<file path="src/rtl/delay_cal_pkg.sv">
// Shared types and constants for the delay eye calibrator: tap width, FSM states, eye record.
package delay_cal_pkg;

  localparam int unsigned TAP_BITS = 9;

  typedef enum logic [2:0] {
    StIdle,
    StLoad,
    StSettle,
    StSample,
    StEval,
    StApply,
    StApplySettle,
    StFinish
  } delay_cal_state_t;

  typedef struct packed {
    logic [TAP_BITS-1:0] start;
    logic [TAP_BITS:0]   width;
  } eye_t;

endpackage

</file>
<file path="src/rtl/delay_eye_calibrator_if.sv">
// Link-training side and delay-pair side signals of the eye calibrator, grouped as one bundle.
interface delay_eye_calibrator_if import delay_cal_pkg::*; ();

  logic                start;
  logic                manual_valid;
  logic [TAP_BITS-1:0] manual_value;
  logic                sample_ok;
  logic                delay_load;
  logic [TAP_BITS-1:0] delay__value;
  logic                busy;
  logic                done;
  logic                fail;
  logic [TAP_BITS-1:0] eye_start;
  logic [TAP_BITS:0]   eye_width;

  modport master (
    output start, manual_valid, manual_value, sample_ok,
    input  delay_load, delay__value, busy, done, fail, eye_start, eye_width
  );

  modport slave (
    input  start, manual_valid, manual_value, sample_ok,
    output delay_load, delay__value, busy, done, fail, eye_start, eye_width
  );

endinterface

</file>
<file path="src/rtl/delay_cal_timer.sv">
// Loadable down-counter with zero flag; reused for settle, sample and apply-settle windows.
module delay_cal_timer #(
  parameter int unsigned Width = 8
) (
  input  logic             clk,
  input  logic             reset_n,
  input  logic             load_i,
  input  logic [Width-1:0] value_i,
  output logic             zero_o
);

  logic [Width-1:0] cnt_d, cnt_q;

  always_comb begin
    cnt_d = cnt_q;
    if (load_i) begin
      cnt_d = value_i;
    end else if (cnt_q != '0) begin
      cnt_d = cnt_q - 1'b1;
    end
  end

  always_ff @(posedge clk or negedge reset_n) begin
    if (!reset_n) begin
      cnt_q <= '0;
    end else begin
      cnt_q <= cnt_d;
    end
  end

  assign zero_o = (cnt_q == '0);

endmodule

</file>
<file path="src/rtl/delay_eye_calibrator.sv">
// Sweeps the delay tap pair, tracks the longest passing run and parks the tap at its centre.
module delay_eye_calibrator import delay_cal_pkg::*; #(
  parameter int unsigned SETTLE_CYCLES = 16,
  parameter int unsigned SAMPLE_LOG2   = 6,
  parameter int unsigned TAP_MAX       = 511,
  parameter int unsigned MIN_EYE       = 8
) (
  input  logic                   clk,
  input  logic                   reset_n,
  delay_eye_calibrator_if.slave  bus
);

  localparam int unsigned SampleCycles = 1 << SAMPLE_LOG2;
  localparam int unsigned TmrMax  = (SETTLE_CYCLES > SampleCycles) ? SETTLE_CYCLES : SampleCycles;
  localparam int unsigned TmrW    = (TmrMax > 1) ? $clog2(TmrMax) : 1;
  localparam logic [TmrW-1:0]       SettleLd = TmrW'(SETTLE_CYCLES - 1);
  localparam logic [TmrW-1:0]       SampleLd = TmrW'(SampleCycles - 1);
  localparam logic [TAP_BITS-1:0]   TapMax   = TAP_BITS'(TAP_MAX);
  localparam logic [TAP_BITS:0]     MinEye   = (TAP_BITS + 1)'(MIN_EYE);

  delay_cal_state_t    state_d, state_q;
  logic [TAP_BITS-1:0] tap_d, tap_q;
  logic [TAP_BITS-1:0] prev_tap_d, prev_tap_q;
  logic [TAP_BITS:0]   run_len_d, run_len_q;
  logic [TAP_BITS-1:0] run_start_d, run_start_q;
  eye_t                best_d, best_q;
  eye_t                eye_d, eye_q;
  logic                good_d, good_q;
  logic [TAP_BITS-1:0] delay_value_d, delay_value_q;
  logic                delay_load_d, delay_load_q;
  logic                busy_d, busy_q;
  logic                done_d, done_q;
  logic                fail_d, fail_q;

  logic                tmr_load, tmr_zero;
  logic [TmrW-1:0]     tmr_value;
  logic [TAP_BITS:0]   run_len_new;
  logic [TAP_BITS-1:0] run_start_new;
  eye_t                best_new;
  logic [TAP_BITS:0]   centre;

  delay_cal_timer #(
    .Width (TmrW)
  ) u_timer (
    .clk     (clk),
    .reset_n (reset_n),
    .load_i  (tmr_load),
    .value_i (tmr_value),
    .zero_o  (tmr_zero)
  );

  always_comb begin
    state_d       = state_q;
    tap_d         = tap_q;
    prev_tap_d    = prev_tap_q;
    run_len_d     = run_len_q;
    run_start_d   = run_start_q;
    best_d        = best_q;
    eye_d         = eye_q;
    good_d        = good_q;
    delay_value_d = delay_value_q;
    fail_d        = fail_q;
    delay_load_d  = 1'b0;
    done_d        = 1'b0;
    tmr_load      = 1'b0;
    tmr_value     = '0;

    // Run bookkeeping for the tap just sampled; only committed in StEval.
    run_len_new   = good_q ? run_len_q + 1'b1 : '0;
    run_start_new = (good_q && run_len_q == '0) ? tap_q : run_start_q;
    best_new      = best_q;
    if (good_q && run_len_new > best_q.width) begin
      best_new.start = run_start_new;
      best_new.width = run_len_new;
    end
    centre = {1'b0, best_new.start} + (best_new.width >> 1);

    unique case (state_q)
      StIdle: begin
        if (bus.start) begin
          prev_tap_d    = delay_value_q;
          tap_d         = '0;
          run_len_d     = '0;
          run_start_d   = '0;
          best_d        = '0;
          fail_d        = 1'b0;
          delay_value_d = '0;
          delay_load_d  = 1'b1;
          state_d       = StLoad;
        end else if (bus.manual_valid) begin
          delay_value_d = bus.manual_value;
          delay_load_d  = 1'b1;
          state_d       = StApply;
        end
      end
      StLoad: begin
        tmr_load  = 1'b1;
        tmr_value = SettleLd;
        good_d    = 1'b1;
        state_d   = StSettle;
      end
      StSettle: begin
        if (tmr_zero) begin
          tmr_load  = 1'b1;
          tmr_value = SampleLd;
          state_d   = StSample;
        end
      end
      StSample: begin
        good_d = good_q & bus.sample_ok;
        if (tmr_zero) state_d = StEval;
      end
      StEval: begin
        run_len_d    = run_len_new;
        run_start_d  = run_start_new;
        best_d       = best_new;
        delay_load_d = 1'b1;
        if (tap_q == TapMax) begin
          eye_d = best_new;
          if (best_new.width >= MinEye) begin
            delay_value_d = centre[TAP_BITS-1:0];
          end else begin
            fail_d        = 1'b1;
            delay_value_d = prev_tap_q;
          end
          state_d = StApply;
        end else begin
          tap_d         = tap_q + 1'b1;
          delay_value_d = tap_q + 1'b1;
          state_d       = StLoad;
        end
      end
      StApply: begin
        tmr_load  = 1'b1;
        tmr_value = SettleLd;
        state_d   = StApplySettle;
      end
      StApplySettle: begin
        if (tmr_zero) begin
          done_d  = 1'b1;
          state_d = StFinish;
        end
      end
      StFinish: begin
        state_d = StIdle;
      end
    endcase

    busy_d = (state_d != StIdle);
  end

  always_ff @(posedge clk or negedge reset_n) begin
    if (!reset_n) begin
      state_q       <= StIdle;
      tap_q         <= '0;
      prev_tap_q    <= '0;
      run_len_q     <= '0;
      run_start_q   <= '0;
      best_q        <= '0;
      eye_q         <= '0;
      good_q        <= 1'b0;
      delay_value_q <= '0;
      delay_load_q  <= 1'b0;
      busy_q        <= 1'b0;
      done_q        <= 1'b0;
      fail_q        <= 1'b0;
    end else begin
      state_q       <= state_d;
      tap_q         <= tap_d;
      prev_tap_q    <= prev_tap_d;
      run_len_q     <= run_len_d;
      run_start_q   <= run_start_d;
      best_q        <= best_d;
      eye_q         <= eye_d;
      good_q        <= good_d;
      delay_value_q <= delay_value_d;
      delay_load_q  <= delay_load_d;
      busy_q        <= busy_d;
      done_q        <= done_d;
      fail_q        <= fail_d;
    end
  end

  assign bus.delay_load   = delay_load_q;
  assign bus.delay__value = delay_value_q;
  assign bus.busy         = busy_q;
  assign bus.done         = done_q;
  assign bus.fail         = fail_q;
  assign bus.eye_start    = eye_q.start;
  assign bus.eye_width    = eye_q.width;

endmodule

</file>
<file path="src/flat_wrapper.sv">
// flat-port wrapper written by rule: the top's interface ports become plain ports
module delay_eye_calibrator_flat import delay_cal_pkg::*;
#(
  parameter int unsigned SETTLE_CYCLES = 16,
  parameter int unsigned SAMPLE_LOG2   = 6,
  parameter int unsigned TAP_MAX       = 511,
  parameter int unsigned MIN_EYE       = 8
)
  (clk, reset_n, bus_start, bus_manual_valid, bus_manual_value, bus_sample_ok, bus_delay_load, bus_delay__value, bus_busy, bus_done, bus_fail, bus_eye_start, bus_eye_width);
  delay_eye_calibrator_if bus_i ();
  input  logic clk;
  input  logic reset_n;
  input wire logic [$bits(bus_i.start)-1:0] bus_start;
  input wire logic [$bits(bus_i.manual_valid)-1:0] bus_manual_valid;
  input wire logic [$bits(bus_i.manual_value)-1:0] bus_manual_value;
  input wire logic [$bits(bus_i.sample_ok)-1:0] bus_sample_ok;
  output wire logic [$bits(bus_i.delay_load)-1:0] bus_delay_load;
  output wire logic [$bits(bus_i.delay__value)-1:0] bus_delay__value;
  output wire logic [$bits(bus_i.busy)-1:0] bus_busy;
  output wire logic [$bits(bus_i.done)-1:0] bus_done;
  output wire logic [$bits(bus_i.fail)-1:0] bus_fail;
  output wire logic [$bits(bus_i.eye_start)-1:0] bus_eye_start;
  output wire logic [$bits(bus_i.eye_width)-1:0] bus_eye_width;
  assign bus_i.start = bus_start;
  assign bus_i.manual_valid = bus_manual_valid;
  assign bus_i.manual_value = bus_manual_value;
  assign bus_i.sample_ok = bus_sample_ok;
  assign bus_delay_load = bus_i.delay_load;
  assign bus_delay__value = bus_i.delay__value;
  assign bus_busy = bus_i.busy;
  assign bus_done = bus_i.done;
  assign bus_fail = bus_i.fail;
  assign bus_eye_start = bus_i.eye_start;
  assign bus_eye_width = bus_i.eye_width;
  delay_eye_calibrator #(.SETTLE_CYCLES(SETTLE_CYCLES), .SAMPLE_LOG2(SAMPLE_LOG2), .TAP_MAX(TAP_MAX), .MIN_EYE(MIN_EYE)) u_core (.clk(clk), .reset_n(reset_n), .bus(bus_i));
endmodule
</file>
<file path="config.mk">
export PLATFORM = ihp-sg13g2
export DESIGN_NAME = delay_eye_calibrator_flat
export DESIGN_NICKNAME = d
export VERILOG_FILES = /design/src/rtl/delay_cal_pkg.sv /design/src/rtl/delay_eye_calibrator_if.sv /design/src/rtl/delay_cal_timer.sv /design/src/rtl/delay_eye_calibrator.sv /design/src/flat_wrapper.sv
export SDC_FILE = /design/constraint.sdc
export NUM_CORES = 1
export LEC_CHECK = 0
export BUFFER_PORTS_ARGS = -buffer_cell sg13g2_buf_2
export CAP_MARGIN = 20
export CORE_ASPECT_RATIO = 0.5
export CORE_MARGIN = 25
export CORE_UTILIZATION = 40
export CTS_CLUSTER_DIAMETER = 200
export DETAILED_ROUTE_END_ITERATION = 16
export GPL_TIMING_DRIVEN = 0
export PLACE_DENSITY = 0.7
export REMOVE_ABC_BUFFERS = 1
export SLEW_MARGIN = 30
export SYNTH_ARGS = -nofsm -noshare
export SYNTH_HDL_FRONTEND = slang
export SYNTH_SLANG_ARGS = --single-unit
</file>
<file path="constraint.sdc">
create_clock -name clk -period 2.2 [get_ports clk]
set_input_delay 0.44 -clock clk [delete_from_list [all_inputs] [get_ports clk]]
set_output_delay 0.44 -clock clk [all_outputs]
set_load 0.02 [all_outputs]
</file>
<file path="ihp-sg13g2_excerpts/config.mk">
# From ihp-sg13g2/config.mk (excerpt)
# A value set with ?= is a default, which the design's own settings replace.
export DONT_USE_CELLS += \
sg13g2_lgcp_1 \
sg13g2_sighold \
sg13g2_slgcp_1 \
sg13g2_dfrbp_2
export MIN_ROUTING_LAYER    ?= Metal2
export MAX_ROUTING_LAYER    ?= Metal5
</file>
<file path="ihp-sg13g2_excerpts/tech.lef">
# From ihp-sg13g2/lef/sg13g2_tech.lef (excerpt)
LAYER Metal2
  TYPE ROUTING ;
  DIRECTION VERTICAL ;
  PITCH 0.48 ;
  WIDTH 0.20 ;
END Metal2
LAYER Metal3
  TYPE ROUTING ;
  DIRECTION HORIZONTAL ;
  PITCH 0.42 ;
  WIDTH 0.20 ;
END Metal3
LAYER Metal4
  TYPE ROUTING ;
  DIRECTION VERTICAL ;
  PITCH 0.48 ;
  WIDTH 0.20 ;
END Metal4
LAYER Metal5
  TYPE ROUTING ;
  DIRECTION HORIZONTAL ;
  PITCH 0.42 ;
  WIDTH 0.20 ;
END Metal5
# From ihp-sg13g2/lef/sg13g2_stdcell.lef (excerpt)
SITE CoreSite
  CLASS CORE ;
  SIZE 0.48 BY 3.78 ;
END CoreSite
</file>
<file path="ihp-sg13g2_excerpts/setRC.tcl">
# From ihp-sg13g2/setRC.tcl (excerpt)
# kohm/um and pF/um, for estimates until the routed wires are extracted.
set_layer_rc -layer Metal2 -resistance 2.53519E-03 -capacitance 1.69121E-04
set_layer_rc -layer Metal3 -resistance 1.54329E-03 -capacitance 1.82832E-04
set_layer_rc -layer Metal4 -resistance 6.31424E-04 -capacitance 1.66454E-04
set_layer_rc -layer Metal5 -resistance 6.84051E-04 -capacitance 8.57431E-05
set_wire_rc -signal -resistance 2.07259E-03 -capacitance 1.73072E-04
set_wire_rc -clock -resistance 2.48603E-03 -capacitance 1.44812E-04
</file>
<file path="ihp-sg13g2_excerpts/cells.lib">
/* Parts of the Liberty data used for synthesis and timing (excerpt, values as in the source). It
   holds, for a selection of cell families, the type with the most instances after synthesis (run
   1). It also covers part of the worst setup path after synthesis (run 1). Some of that path's arcs
   have their delay table, in full. Where several tables fit an arc's edges, the slowest sets its
   delay; tables that set no delay on this path are left out. Everything else is left out. */
/* ihp-sg13g2/lib/sg13g2_stdcell_typ_1p20V_25C.lib */
library (sg13g2_stdcell_typ_1p20V_25C) {
  delay_model : table_lookup;
  capacitive_load_unit (1,pf);
  leakage_power_unit : "1pW";
  time_unit : "1ns";
  voltage_unit : "1V";
  nom_temperature : 25;
  nom_voltage : 1.2;
  operating_conditions (sg13g2_stdcell_typ_1p20V_25C) {
    process : 1;
    temperature : 25;
    voltage : 1.2;
  }
  lu_table_template (TIMING_DELAY_7x7ds1) {
    variable_1 : input_net_transition;
    variable_2 : total_output_net_capacitance;
  }
  cell (sg13g2_a21o_1) {
    area : 12.7008;
    pin (X) {
      direction : "output";
      function : "((A1*A2)+B1)";
      timing () {
        related_pin : "A1";
        timing_sense : positive_unate;
        timing_type : combinational;
        when : "!B1";
        cell_fall (TIMING_DELAY_7x7ds1) {
          index_1 ("0.0186, 0.0966, 0.174, 0.3294, 0.6408, 1.263, 2.5074");
          index_2 ("0.001, 0.0234, 0.039, 0.0648, 0.108, 0.18, 0.3");
          values ( \
            "0.0920313, 0.15567, 0.191379, 0.249237, 0.345431, 0.50541, 0.771917", \
            "0.121914, 0.18623, 0.222115, 0.27992, 0.376049, 0.536137, 0.802504", \
            "0.142003, 0.208081, 0.244239, 0.302252, 0.39852, 0.558587, 0.824769", \
            "0.171254, 0.24099, 0.277612, 0.336056, 0.432499, 0.592608, 0.85904", \
            "0.209216, 0.28636, 0.324124, 0.382978, 0.479533, 0.63979, 0.906487", \
            "0.254496, 0.345753, 0.386177, 0.447115, 0.543385, 0.703412, 0.970003", \
            "0.310362, 0.422948, 0.468375, 0.53322, 0.633791, 0.795325, 1.06228" \
          );
        }
      }
    }
    pin (A1) {
      direction : "input";
      capacitance : 0.00271758;
    }
    pin (A2) {
      direction : "input";
      capacitance : 0.00280734;
    }
    pin (B1) {
      direction : "input";
      capacitance : 0.00263163;
    }
  }
  cell (sg13g2_buf_4) {
    area : 14.5152;
    pin (X) {
      direction : "output";
      function : "A";
      timing () {
        related_pin : "A";
        timing_sense : positive_unate;
        timing_type : combinational;
        cell_rise (TIMING_DELAY_7x7ds1) {
          index_1 ("0.0186, 0.0966, 0.174, 0.3294, 0.6408, 1.263, 2.5074");
          index_2 ("0.001, 0.0936, 0.156, 0.2592, 0.432, 0.72, 1.2");
          values ( \
            "0.0708627, 0.146472, 0.190494, 0.262318, 0.382614, 0.582578, 0.915767", \
            "0.112562, 0.189354, 0.233147, 0.305124, 0.425221, 0.625319, 0.958699", \
            "0.142069, 0.221334, 0.264958, 0.336668, 0.456993, 0.657009, 0.989728", \
            "0.186016, 0.270647, 0.313167, 0.384914, 0.504516, 0.704125, 1.03711", \
            "0.250398, 0.343617, 0.387176, 0.458528, 0.576566, 0.774763, 1.10751", \
            "0.343592, 0.452729, 0.497676, 0.567669, 0.685707, 0.882699, 1.21466", \
            "0.476174, 0.609273, 0.659483, 0.731131, 0.84833, 1.04444, 1.3752" \
          );
        }
      }
    }
    pin (A) {
      direction : "input";
      capacitance : 0.00370215;
    }
  }
  cell (sg13g2_dfrbpq_1) {
    area : 48.9888;
    cell_leakage_power : 510.516;
    pin (Q) {
      direction : "output";
      function : "IQ";
    }
    pin (CLK) {
      direction : "input";
      capacitance : 0.00276968;
    }
    pin (D) {
      direction : "input";
      capacitance : 0.00141962;
    }
    pin (RESET_B) {
      direction : "input";
      capacitance : 0.00508666;
    }
    ff (IQ,IQN) {
      clear : "RESET_B'";
      clocked_on : "CLK";
      next_state : "D";
    }
  }
  cell (sg13g2_nand2_1) {
    area : 7.2576;
    cell_leakage_power : 81.2456;
    pin (Y) {
      direction : "output";
      function : "!(A*B)";
    }
    pin (A) {
      direction : "input";
      capacitance : 0.00288593;
    }
    pin (B) {
      direction : "input";
      capacitance : 0.00297812;
    }
  }
  cell (sg13g2_nand4_1) {
    area : 10.8864;
    pin (Y) {
      direction : "output";
      function : "!(A*B*C*D)";
      timing () {
        related_pin : "D";
        timing_sense : negative_unate;
        timing_type : combinational;
        cell_fall (TIMING_DELAY_7x7ds1) {
          index_1 ("0.0186, 0.0966, 0.174, 0.3294, 0.6408, 1.263, 2.5074");
          index_2 ("0.001, 0.0234, 0.039, 0.0648, 0.108, 0.18, 0.3");
          values ( \
            "0.0829563, 0.26089, 0.383439, 0.585524, 0.924268, 1.4886, 2.429", \
            "0.108794, 0.289985, 0.412895, 0.615797, 0.954387, 1.51909, 2.45905", \
            "0.1265, 0.313436, 0.436884, 0.639755, 0.978807, 1.54337, 2.48389", \
            "0.15249, 0.354015, 0.480567, 0.684932, 1.02435, 1.58912, 2.53059", \
            "0.187634, 0.422377, 0.557601, 0.77073, 1.11463, 1.68012, 2.62139", \
            "0.228723, 0.531543, 0.685669, 0.918641, 1.28188, 1.86062, 2.80524", \
            "0.284925, 0.693449, 0.885356, 1.15815, 1.56272, 2.18255, 3.1595" \
          );
        }
      }
    }
    pin (A) {
      direction : "input";
      capacitance : 0.00287103;
    }
    pin (B) {
      direction : "input";
      capacitance : 0.00301034;
    }
    pin (C) {
      direction : "input";
      capacitance : 0.00302907;
    }
    pin (D) {
      direction : "input";
      capacitance : 0.00299934;
    }
  }
  cell (sg13g2_o21ai_1) {
    area : 9.072;
    cell_leakage_power : 126.64;
    pin (Y) {
      direction : "output";
      function : "!((A1+A2)*B1)";
    }
    pin (A1) {
      direction : "input";
      capacitance : 0.00337155;
    }
    pin (A2) {
      direction : "input";
      capacitance : 0.0033406;
    }
    pin (B1) {
      direction : "input";
      capacitance : 0.00320963;
    }
  }
}
</file>
-- The excerpt's cells in the synthesized netlist (run 1)
- cells by type (cell type ; count ; area (µm²)):
    dfrbpq_1 ; 98 ; 4800.9
    o21ai_1 ; 75 ; 680.4
    nand2_1 ; 68 ; 493.5
    a21o_1 ; 15 ; 190.5
    nand4_1 ; 10 ; 108.9
    buf_4 ; 7 ; 101.6
    other types (26) ; 480 ; 4970.2
    all cells ; 753 ; 11346.0

-- Slew, load and delay along the worst setup path after synthesis (run 1)
No wires, ideal clock.
- path type: register to register
- launch clock arrival: 0.0000 ns
- arcs (cell type ; pins ; edge in and out ; input transition (ns) ; output load (pF) ; cell delay (ns) ; arrival at the output (ns)):
    dfrbpq_1 ; CLK -> Q ; rise -> rise ; 0.0000 ; 0.0121 ; 0.1796 ; 0.1796
    buf_4 ; A -> X ; rise -> rise ; 0.0598 ; 0.0365 ; 0.1222 ; 0.3018
    nand2_1 ; B -> Y ; rise -> fall ; 0.0541 ; 0.0101 ; 0.0862 ; 0.3880
    mux2_1 ; S -> X ; fall -> rise ; 0.0708 ; 0.0023 ; 0.1419 ; 0.5298
    buf_1 ; A -> X ; rise -> rise ; 0.0296 ; 0.0225 ; 0.1174 ; 0.6473
    xnor2_1 ; B -> Y ; rise -> rise ; 0.1001 ; 0.0031 ; 0.1078 ; 0.7550
    nand4_1 ; D -> Y ; rise -> fall ; 0.0692 ; 0.0028 ; 0.1140 ; 0.8690
    a221oi_1 ; C1 -> Y ; fall -> rise ; 0.0748 ; 0.0088 ; 0.1405 ; 1.0095
    o21ai_1 ; A1 -> Y ; rise -> fall ; 0.1785 ; 0.0036 ; 0.1038 ; 1.1133
    buf_4 ; A -> X ; fall -> fall ; 0.0591 ; 0.0194 ; 0.0948 ; 1.2081
    a21o_1 ; A2 -> X ; fall -> fall ; 0.0311 ; 0.0058 ; 0.1194 ; 1.3275
    a221oi_1 ; A2 -> Y ; fall -> rise ; 0.0360 ; 0.0065 ; 0.1742 ; 1.5018
    o21ai_1 ; A1 -> Y ; rise -> fall ; 0.1507 ; 0.0084 ; 0.1221 ; 1.6238
    a21o_1 ; A1 -> X ; fall -> fall ; 0.0816 ; 0.0084 ; 0.1374 ; 1.7613
    buf_8 ; A -> X ; fall -> fall ; 0.0436 ; 0.0140 ; 0.0796 ; 1.8408
    a21o_1 ; A1 -> X ; fall -> fall ; 0.0218 ; 0.0060 ; 0.1074 ; 1.9483
    a21oi_2 ; A2 -> Y ; fall -> rise ; 0.0370 ; 0.0082 ; 0.0789 ; 2.0271
    mux2_1 ; S -> X ; rise -> fall ; 0.0616 ; 0.0033 ; 0.1637 ; 2.1908
    o21ai_1 ; A1 -> Y ; fall -> rise ; 0.0364 ; 0.0014 ; 0.0762 ; 2.2671
- data arrival time: 2.2671 ns
- required time: 2.0729 ns
- path slack: -0.1942 ns

==> flow_summary.toml, run 1 <==
[outcome]
status = "finished, violations left"
failed_checks = "max-fanout violations, negative setup slack"

[final_layout]
drive_above_1_share_pct = 19.1
diodes = 0
finalNonFillerCells = 929
fillCellCount = 1532
fin_nets = 931
area_growth_pct = 22.7

[setup_path]
critPathCaptureType = "flip-flop"
required_ns = 2.37
worst-setup-path-type = "flip-flop to flip-flop"
crit_fanout = 5
arrival_ns = 2.99
start_kind = "flip-flop"

[synth]
avgSynthCellArea_um2 = 15.1
yosys_warnings = 1
ys_ff_latch = 98
syn_inst = 753
syn_area_um2 = 11300
seq_area_frac_synth_pct = 42.3
synth.distinct_cells = 32

[clock_network]
clock_tree.root_cell = "buf_8"
cts_num_sinks = 98
cts_htree_levels = 4
clock_path_buffers = 2
clk_pin_slew_ns = 0.03
cts_tree = "done"
numCtsBuffers = 17
clock_latency_ns = 0.30

[timing]
period_minus_slack_ns = 2.81
setup_viol_count_final = 31
hold_viol = 0
drv_fanout = 1
max_freq_mhz = 355
setup_tns_ns = -6.16
worst_pin_slew_ns = 0.381
skew_ns = 0.00743
setup_ws_ns = -0.614
period_share_pct = 128
maxSlewViolCount = 0
maxSlewHeadroom_pct = 84.8
rsz0062_at_grt = "true"

[power]
p_per_area_nw_per_um2 = 729
p_leak_nw = 976
ir_drop_v = 0.0121

[placed_design]
gp_congestion = 0.440
numPlacedInstances = 809
port_buffers = 45
dp_hpwl_um = 18700

[detailed_routing]
wire_per_inst_um = 29.4
vias = 6298
via_per_inst = 6.78
drt_iter0_markers = 722
ant_nets = 0
firstDrtPassIters = 5
drcViolationCount = 0
wl_um = 27300

[grt]
antenna_found_initial = 0
grt-ovfl-total = 0
grt_max_degree = 17
grt_pass1_vias = 5894
track_usage_pct = 7.10
grt_pass1_wl_um = 41000

[hold_path]
hold_path.class = "flip-flop to flip-flop"

[floorplan]
core.rowCount = 31
ios = 46
die_area_um2 = 48700
fp.dieW_um = 288
die_height_um = 169
start_util_pct = 40.8
core_area_um2 = 27800
tapCellCount = 0

[flow_run]
cap_violations = 0
## state kept, by name (all words and copies together), names as in the netlist
| name | count |
|---|---|
| u_core.bus.busy | 1 |
| u_core.state_q | 3 |
| u_core.run_len_q | 10 |
| u_core.tap_q | 9 |
| u_core.bus.delay_load | 1 |
| u_core.best_q | 19 |
| u_core.bus.delay__value | 9 |
| u_core.bus.eye_width | 10 |
| u_core.good_q | 1 |
| u_core.u_timer.cnt_q | 6 |
| u_core.bus.fail | 1 |
| u_core.run_start_q | 9 |
| u_core.prev_tap_q | 9 |
| u_core.bus.eye_start | 9 |
| u_core.bus.done | 1 |
## cell type report
type	instances	area, µm²	area share, %
inverters	58	328	2.36
repair buffers	219	2210	15.9
multi-input cells	523	5740	41.2
clock inverters	14	76.2	0.547
flip-flops and latches	98	4810	34.6
clock buffers	17	749	5.38
## worst max-delay path, cell delays in order, from the launching register on
cell and delay (ns):
dfrbpq_2 0.20, buf_1 0.07, and4_2 0.19, buf_2 0.09, nand3_1 0.17, a21oi_2 0.11, nor3_2 0.05, a221oi_1 0.24
o21ai_1 0.15, buf_2 0.12, buf_8 0.08, a21o_1 0.13, a221oi_1 0.22, o21ai_1 0.18, a21o_2 0.19, a21o_1 0.13
a21oi_2 0.09, mux2_1 0.19, o21ai_1 0.08
## cells in the mapped netlist
cell	count	area (µm²)
dfrbpq_1	98	4800
o21ai_1	75	680
nand2_1	68	494
inv_1	58	316
nor2_1	57	414
mux2_1	50	907
buf_1	46	334
a21oi_1	40	363
a22oi_1	33	358
xnor2_1	21	305
a221oi_1	19	276
nand3_1	18	163
and2_1	17	154
buf_2	17	154
nor2b_1	17	154
nor3_1	16	145
xor2_1	16	232
a21o_1	15	191
nand2b_1	11	99.8
nand3b_1	11	140
nand4_1	10	109
and3_1	9	114
buf_4	7	102
and4_1	4	58.1
buf_8	4	94.3
nor4_1	4	43.5
or2_1	4	36.3
or3_1	3	38.1
a21oi_2	2	29.0
nand2_2	1	10.9
nor3_2	1	16.3
or4_1	1	14.5
## placed cells by master, fill, tap and decap left out, types with 7 or more instances in the layout
master,n
buf_8,20
nand3_1,18
nand2_2,7
mux2_1,42
buf_2,66
o21ai_1,75
mux2_2,8
nor2_1,46
a221oi_1,19
a21oi_1,33
nand3b_1,11
dfrbpq_2,7
nor2b_1,13
nor3_1,13
nor2_2,11
buf_4,11
a22oi_1,33
nand2b_1,11
inv_1,71
a21oi_2,9
nand2_1,62
and3_1,7
a21o_1,13
and2_1,15
dfrbpq_1,91
xnor2_1,21
buf_1,120
buf_16,19
nand4_1,10
xor2_1,16
## routing by layer
metal / share of wire, % / up-vias / wire length, µm / global-route usage [%]
Metal5: 0.26 / - / 70 / 0
Metal4: 9.4 / 8 / 2570 / 0.496
Metal3: 39 / 414 / 10700 / 10.2
Metal2: 51 / 2884 / 13900 / 18.8
Metal1: - / 2992 / - / -
## timing repair
item | in CTS | in global routing
setup buffers | 71 | 45
setup endpoints to repair | 51 | 43
gates resized for setup | 90 | 61
hold buffers | 0 | 0
pin swaps | 32 | 43
## path summary, 6_finish.rpt
path | from | endpoint | slack [ns] | depth (start not counted)
hold reg to reg | u_core.prev_tap_q[3] | u_core.prev_tap_q[3] | 0.29 | 2
min in group asynchronous | reset_n | u_core.tap_q[3] | 0.48 | 2
setup reg to reg | u_core.run_len_q[0] | u_core.bus.delay__value[7] | -0.61 | 18
setup / recovery | u_core.run_len_q[0] | u_core.bus.delay__value[7] | -0.61 | 18
max in group asynchronous | reset_n | u_core.run_start_q[4] | 1.08 | 4
hold / removal | u_core.prev_tap_q[3] | u_core.prev_tap_q[3] | 0.29 | 2
## stage by stage
step	instance area [µm²]	setup WS (ns)	util, %	hold slack, ns	total power, mW
4_1_cts	13300	-0.457	47.9	0.287	9.11
3_5_place_dp	11700	-1.39	42.0	0.278	6.30
5_1_grt	13900	-0.783	50.0	0.307	10.6
3_3_place_gp	11100	-1.98	39.8	0.275	5.96
2_1_floorplan	10700	-0.828	-	0.263	5.20
6_report	13900	-0.614	50.0	0.286	10.1
## where the power goes
| part | internal [mW] | switching, mW | total (mW) |
|---|---|---|---|
| sequential | 2.99 | 0.223 | 3.21 |
| combinational | 2.74 | 2.52 | 5.26 |
| clock | 1.11 | 0.563 | 1.67 |
| total | 6.84 | 3.31 | 10.1 |
## cells by family after synthesis
family | Yosys count | share of synthesized area [%]
xor+xnor | 37 | 4.73
simple gates | 252 | 19.4
buf+inv | 132 | 8.81
mux | 50 | 8.00
flops | 98 | 42.3
compound gates | 184 | 16.7
Note: power is estimated with default switching activity, not from simulation.
==> run 2, diff against run 1 <==
--- a/config.mk
+++ b/config.mk
@@ -9,11 +9,12 @@
 export CAP_MARGIN = 20
 export CORE_ASPECT_RATIO = 0.5
 export CORE_MARGIN = 25
-export CORE_UTILIZATION = 40
+export CORE_UTILIZATION = 55
 export CTS_CLUSTER_DIAMETER = 200
 export DETAILED_ROUTE_END_ITERATION = 16
 export GPL_TIMING_DRIVEN = 0
-export PLACE_DENSITY = 0.7
+export MAX_ROUTING_LAYER = Metal4
+export PLACE_DENSITY = 0.88
 export REMOVE_ABC_BUFFERS = 1
 export SLEW_MARGIN = 30
 export SYNTH_ARGS = -nofsm -noshare
==> run 2 against run 1 <==
The flow still finishes with violations (max-fanout violations, negative setup slack). Die area shrank 21%. Maximum frequency shrank 20%. Sequential share of layout area shrank 0.67 points. Highest routed layer is now Metal4.
==> flow_summary.toml, run 2 (synthesized netlist as in run 1, its figures left out) <==
[setup_path]
start_kind = "flip-flop"
worst-setup-path-type = "flip-flop to flip-flop"
path_cells = "buf_8 > buf_8 > xor2_1 > a221oi_1 > nand2_1 > a221oi_1 > o21ai_1 > a21o_2 > buf_8 > a21o_1 > a221oi_1 > buf_1 > o21ai_1 > a21o_1 > buf_1 > a21o_1 > a21oi_2 > buf_1 > a21oi_2 > o21ai_1"
critPathCaptureType = "flip-flop"
crit_path_top_delay_cell = "a221oi_1"
required_ns = 2.36
worstRegToRegCells = 20
arrival_ns = 3.66
crit_fanout = 7
cp_slowest_stage_delay_ns = 0.38

[timing]
skew_ns = 0.00751
period_minus_slack_ns = 3.50
setup_ws_ns = -1.30
max_freq_mhz = 286
hold_viol = 0
rsz0062_at_grt = "true"
maxSlewViolCount = 0
maxSlewHeadroom_pct = 83.5
worst_pin_slew_ns = 0.415
setup_viol_count_final = 48
period_share_pct = 159
drv_fanout = 1
timing.hold.ws_ns = 0.312

[detailed_routing]
metal3_length_um = 16800
via_per_inst = 8.64
wl_metal2_um = 15200
wire_per_inst_um = 44.8
wl_metal4_um = 10600
ant_nets = 0
wl_um = 42700
drcViolationCount = 0
firstDrtPassIters = 6
drt_iter0_markers = 1960
vias = 8230

[final_layout]
top_register = "u_core.best_q"
layout_common_cells = "buf_1, dfrbpq_1, o21ai_1, inv_1, buf_2"
area_growth_pct = 25.1
design_area_um2 = 14200
drive_above_1_share_pct = 20.1
fin_nets = 954
diodes = 0
final_common_cell = "buf_1"
largest_reg_flops = 19
finalNonFillerCells = 952

[placed_design]
postPlaceCellArea_um2 = 11700
dp_hpwl_um = 18700
dpl_worst_slack_ns = -1.32
gp_congestion = 0.579
port_buffers = 45
numPlacedInstances = 810

[hold_path]
hold_path.class = "flip-flop to flip-flop"
min_path_cells = 2

[clock_network]
clock_path_buffers = 2
cts_num_sinks = 98
cts_htree_levels = 4
numCtsBuffers = 17
cts_hold_buf = 0
cts_tree = "done"
clock_latency_ns = 0.31
clock_tree.root_cell = "buf_8"
clk_pin_slew_ns = 0.03

[flow_run]
cap_violations = 0

[floorplan]
tapCellCount = 0
core.rowCount = 26
fp.dieW_um = 253
core_area_um2 = 19900
start_util_pct = 57.0
die_height_um = 152
ios = 46
die_area_um2 = 38400

[grt]
track_usage_pct = 16.4
grt-ovfl-total = 0
grt_pass1_vias = 6857
antenna_found_initial = 0
grt_pass1_wl_um = 53200
grt_max_degree = 17

[outcome]
failed_checks = "max-fanout violations, negative setup slack"
status = "finished, violations left"

[power]
ir_drop_v = 0.0157
totalPowerFinal_mw = 11.4
p_leak_nw = 519
p_per_area_nw_per_um2 = 802
run 2: worst max-delay path, delay by kind of cell (launching register included):
| kind | cells | cell delay, ns |
|---|---|---|
| simple gates | 1 | 0.23 |
| compound gates | 12 | 2.21 |
| flops | 1 | 0.19 |
| buf+inv | 6 | 0.62 |
| xor+xnor | 1 | 0.10 |
run 2: worst paths after layout:
path / startpoint / endpoint / slack, ns
max: u_core.run_len_q[2] / u_core.bus.delay__value[8] / -1.30
min: u_core.bus.delay__value[5] / u_core.bus.delay__value[5] / 0.31
max reg2reg: u_core.run_len_q[2] / u_core.bus.delay__value[8] / -1.30
min reg2reg: u_core.bus.delay__value[5] / u_core.bus.delay__value[5] / 0.31
max in group asynchronous: reset_n / u_core.bus.delay__value[2] / 0.93
min in group asynchronous: reset_n / u_core.run_len_q[7] / 0.60
run 2: final cells by class:
class                   count  area [µm²]
multi-input cells         523        5760
repair buffers            242        2470
inverters                  58         328
fillers                   637        5710
clock inverters            14        76.2
clock buffers              17         749
flip-flops and latches     98        4820
run 2: metrics by stage:
step	TNS [ns]	util (%)
3_5_place_dp	-30.86	58.7
4_1_cts	-3.97	66.8
6_report	-25.51	71.3
5_1_grt	-25.69	71.3
2_1_floorplan	-10.01	-
3_3_place_gp	-39.97	55.6
run 2: what timing repair did:
action	CTS	global route
pin swaps	32	59
setup endpoints to repair	49	57
gates resized for setup	80	93
setup buffers	78	72
run 2: power breakdown:
part / internal, mW / switching, mW
Clock: 1.11 / 0.653
Combinational: 3.02 / 3.32
Sequential: 2.99 / 0.294
run 2: metal layers:
| metal | part of all wire (%) | vias up | GRT usage (%) |
|---|---|---|---|
| Metal5 | 0 | - | - |
| Metal4 | 25 | 0 | 5.24 |
| Metal3 | 39 | 1488 | 15.5 |
| Metal2 | 36 | 3713 | 28.8 |
| Metal1 | - | 3029 | - |
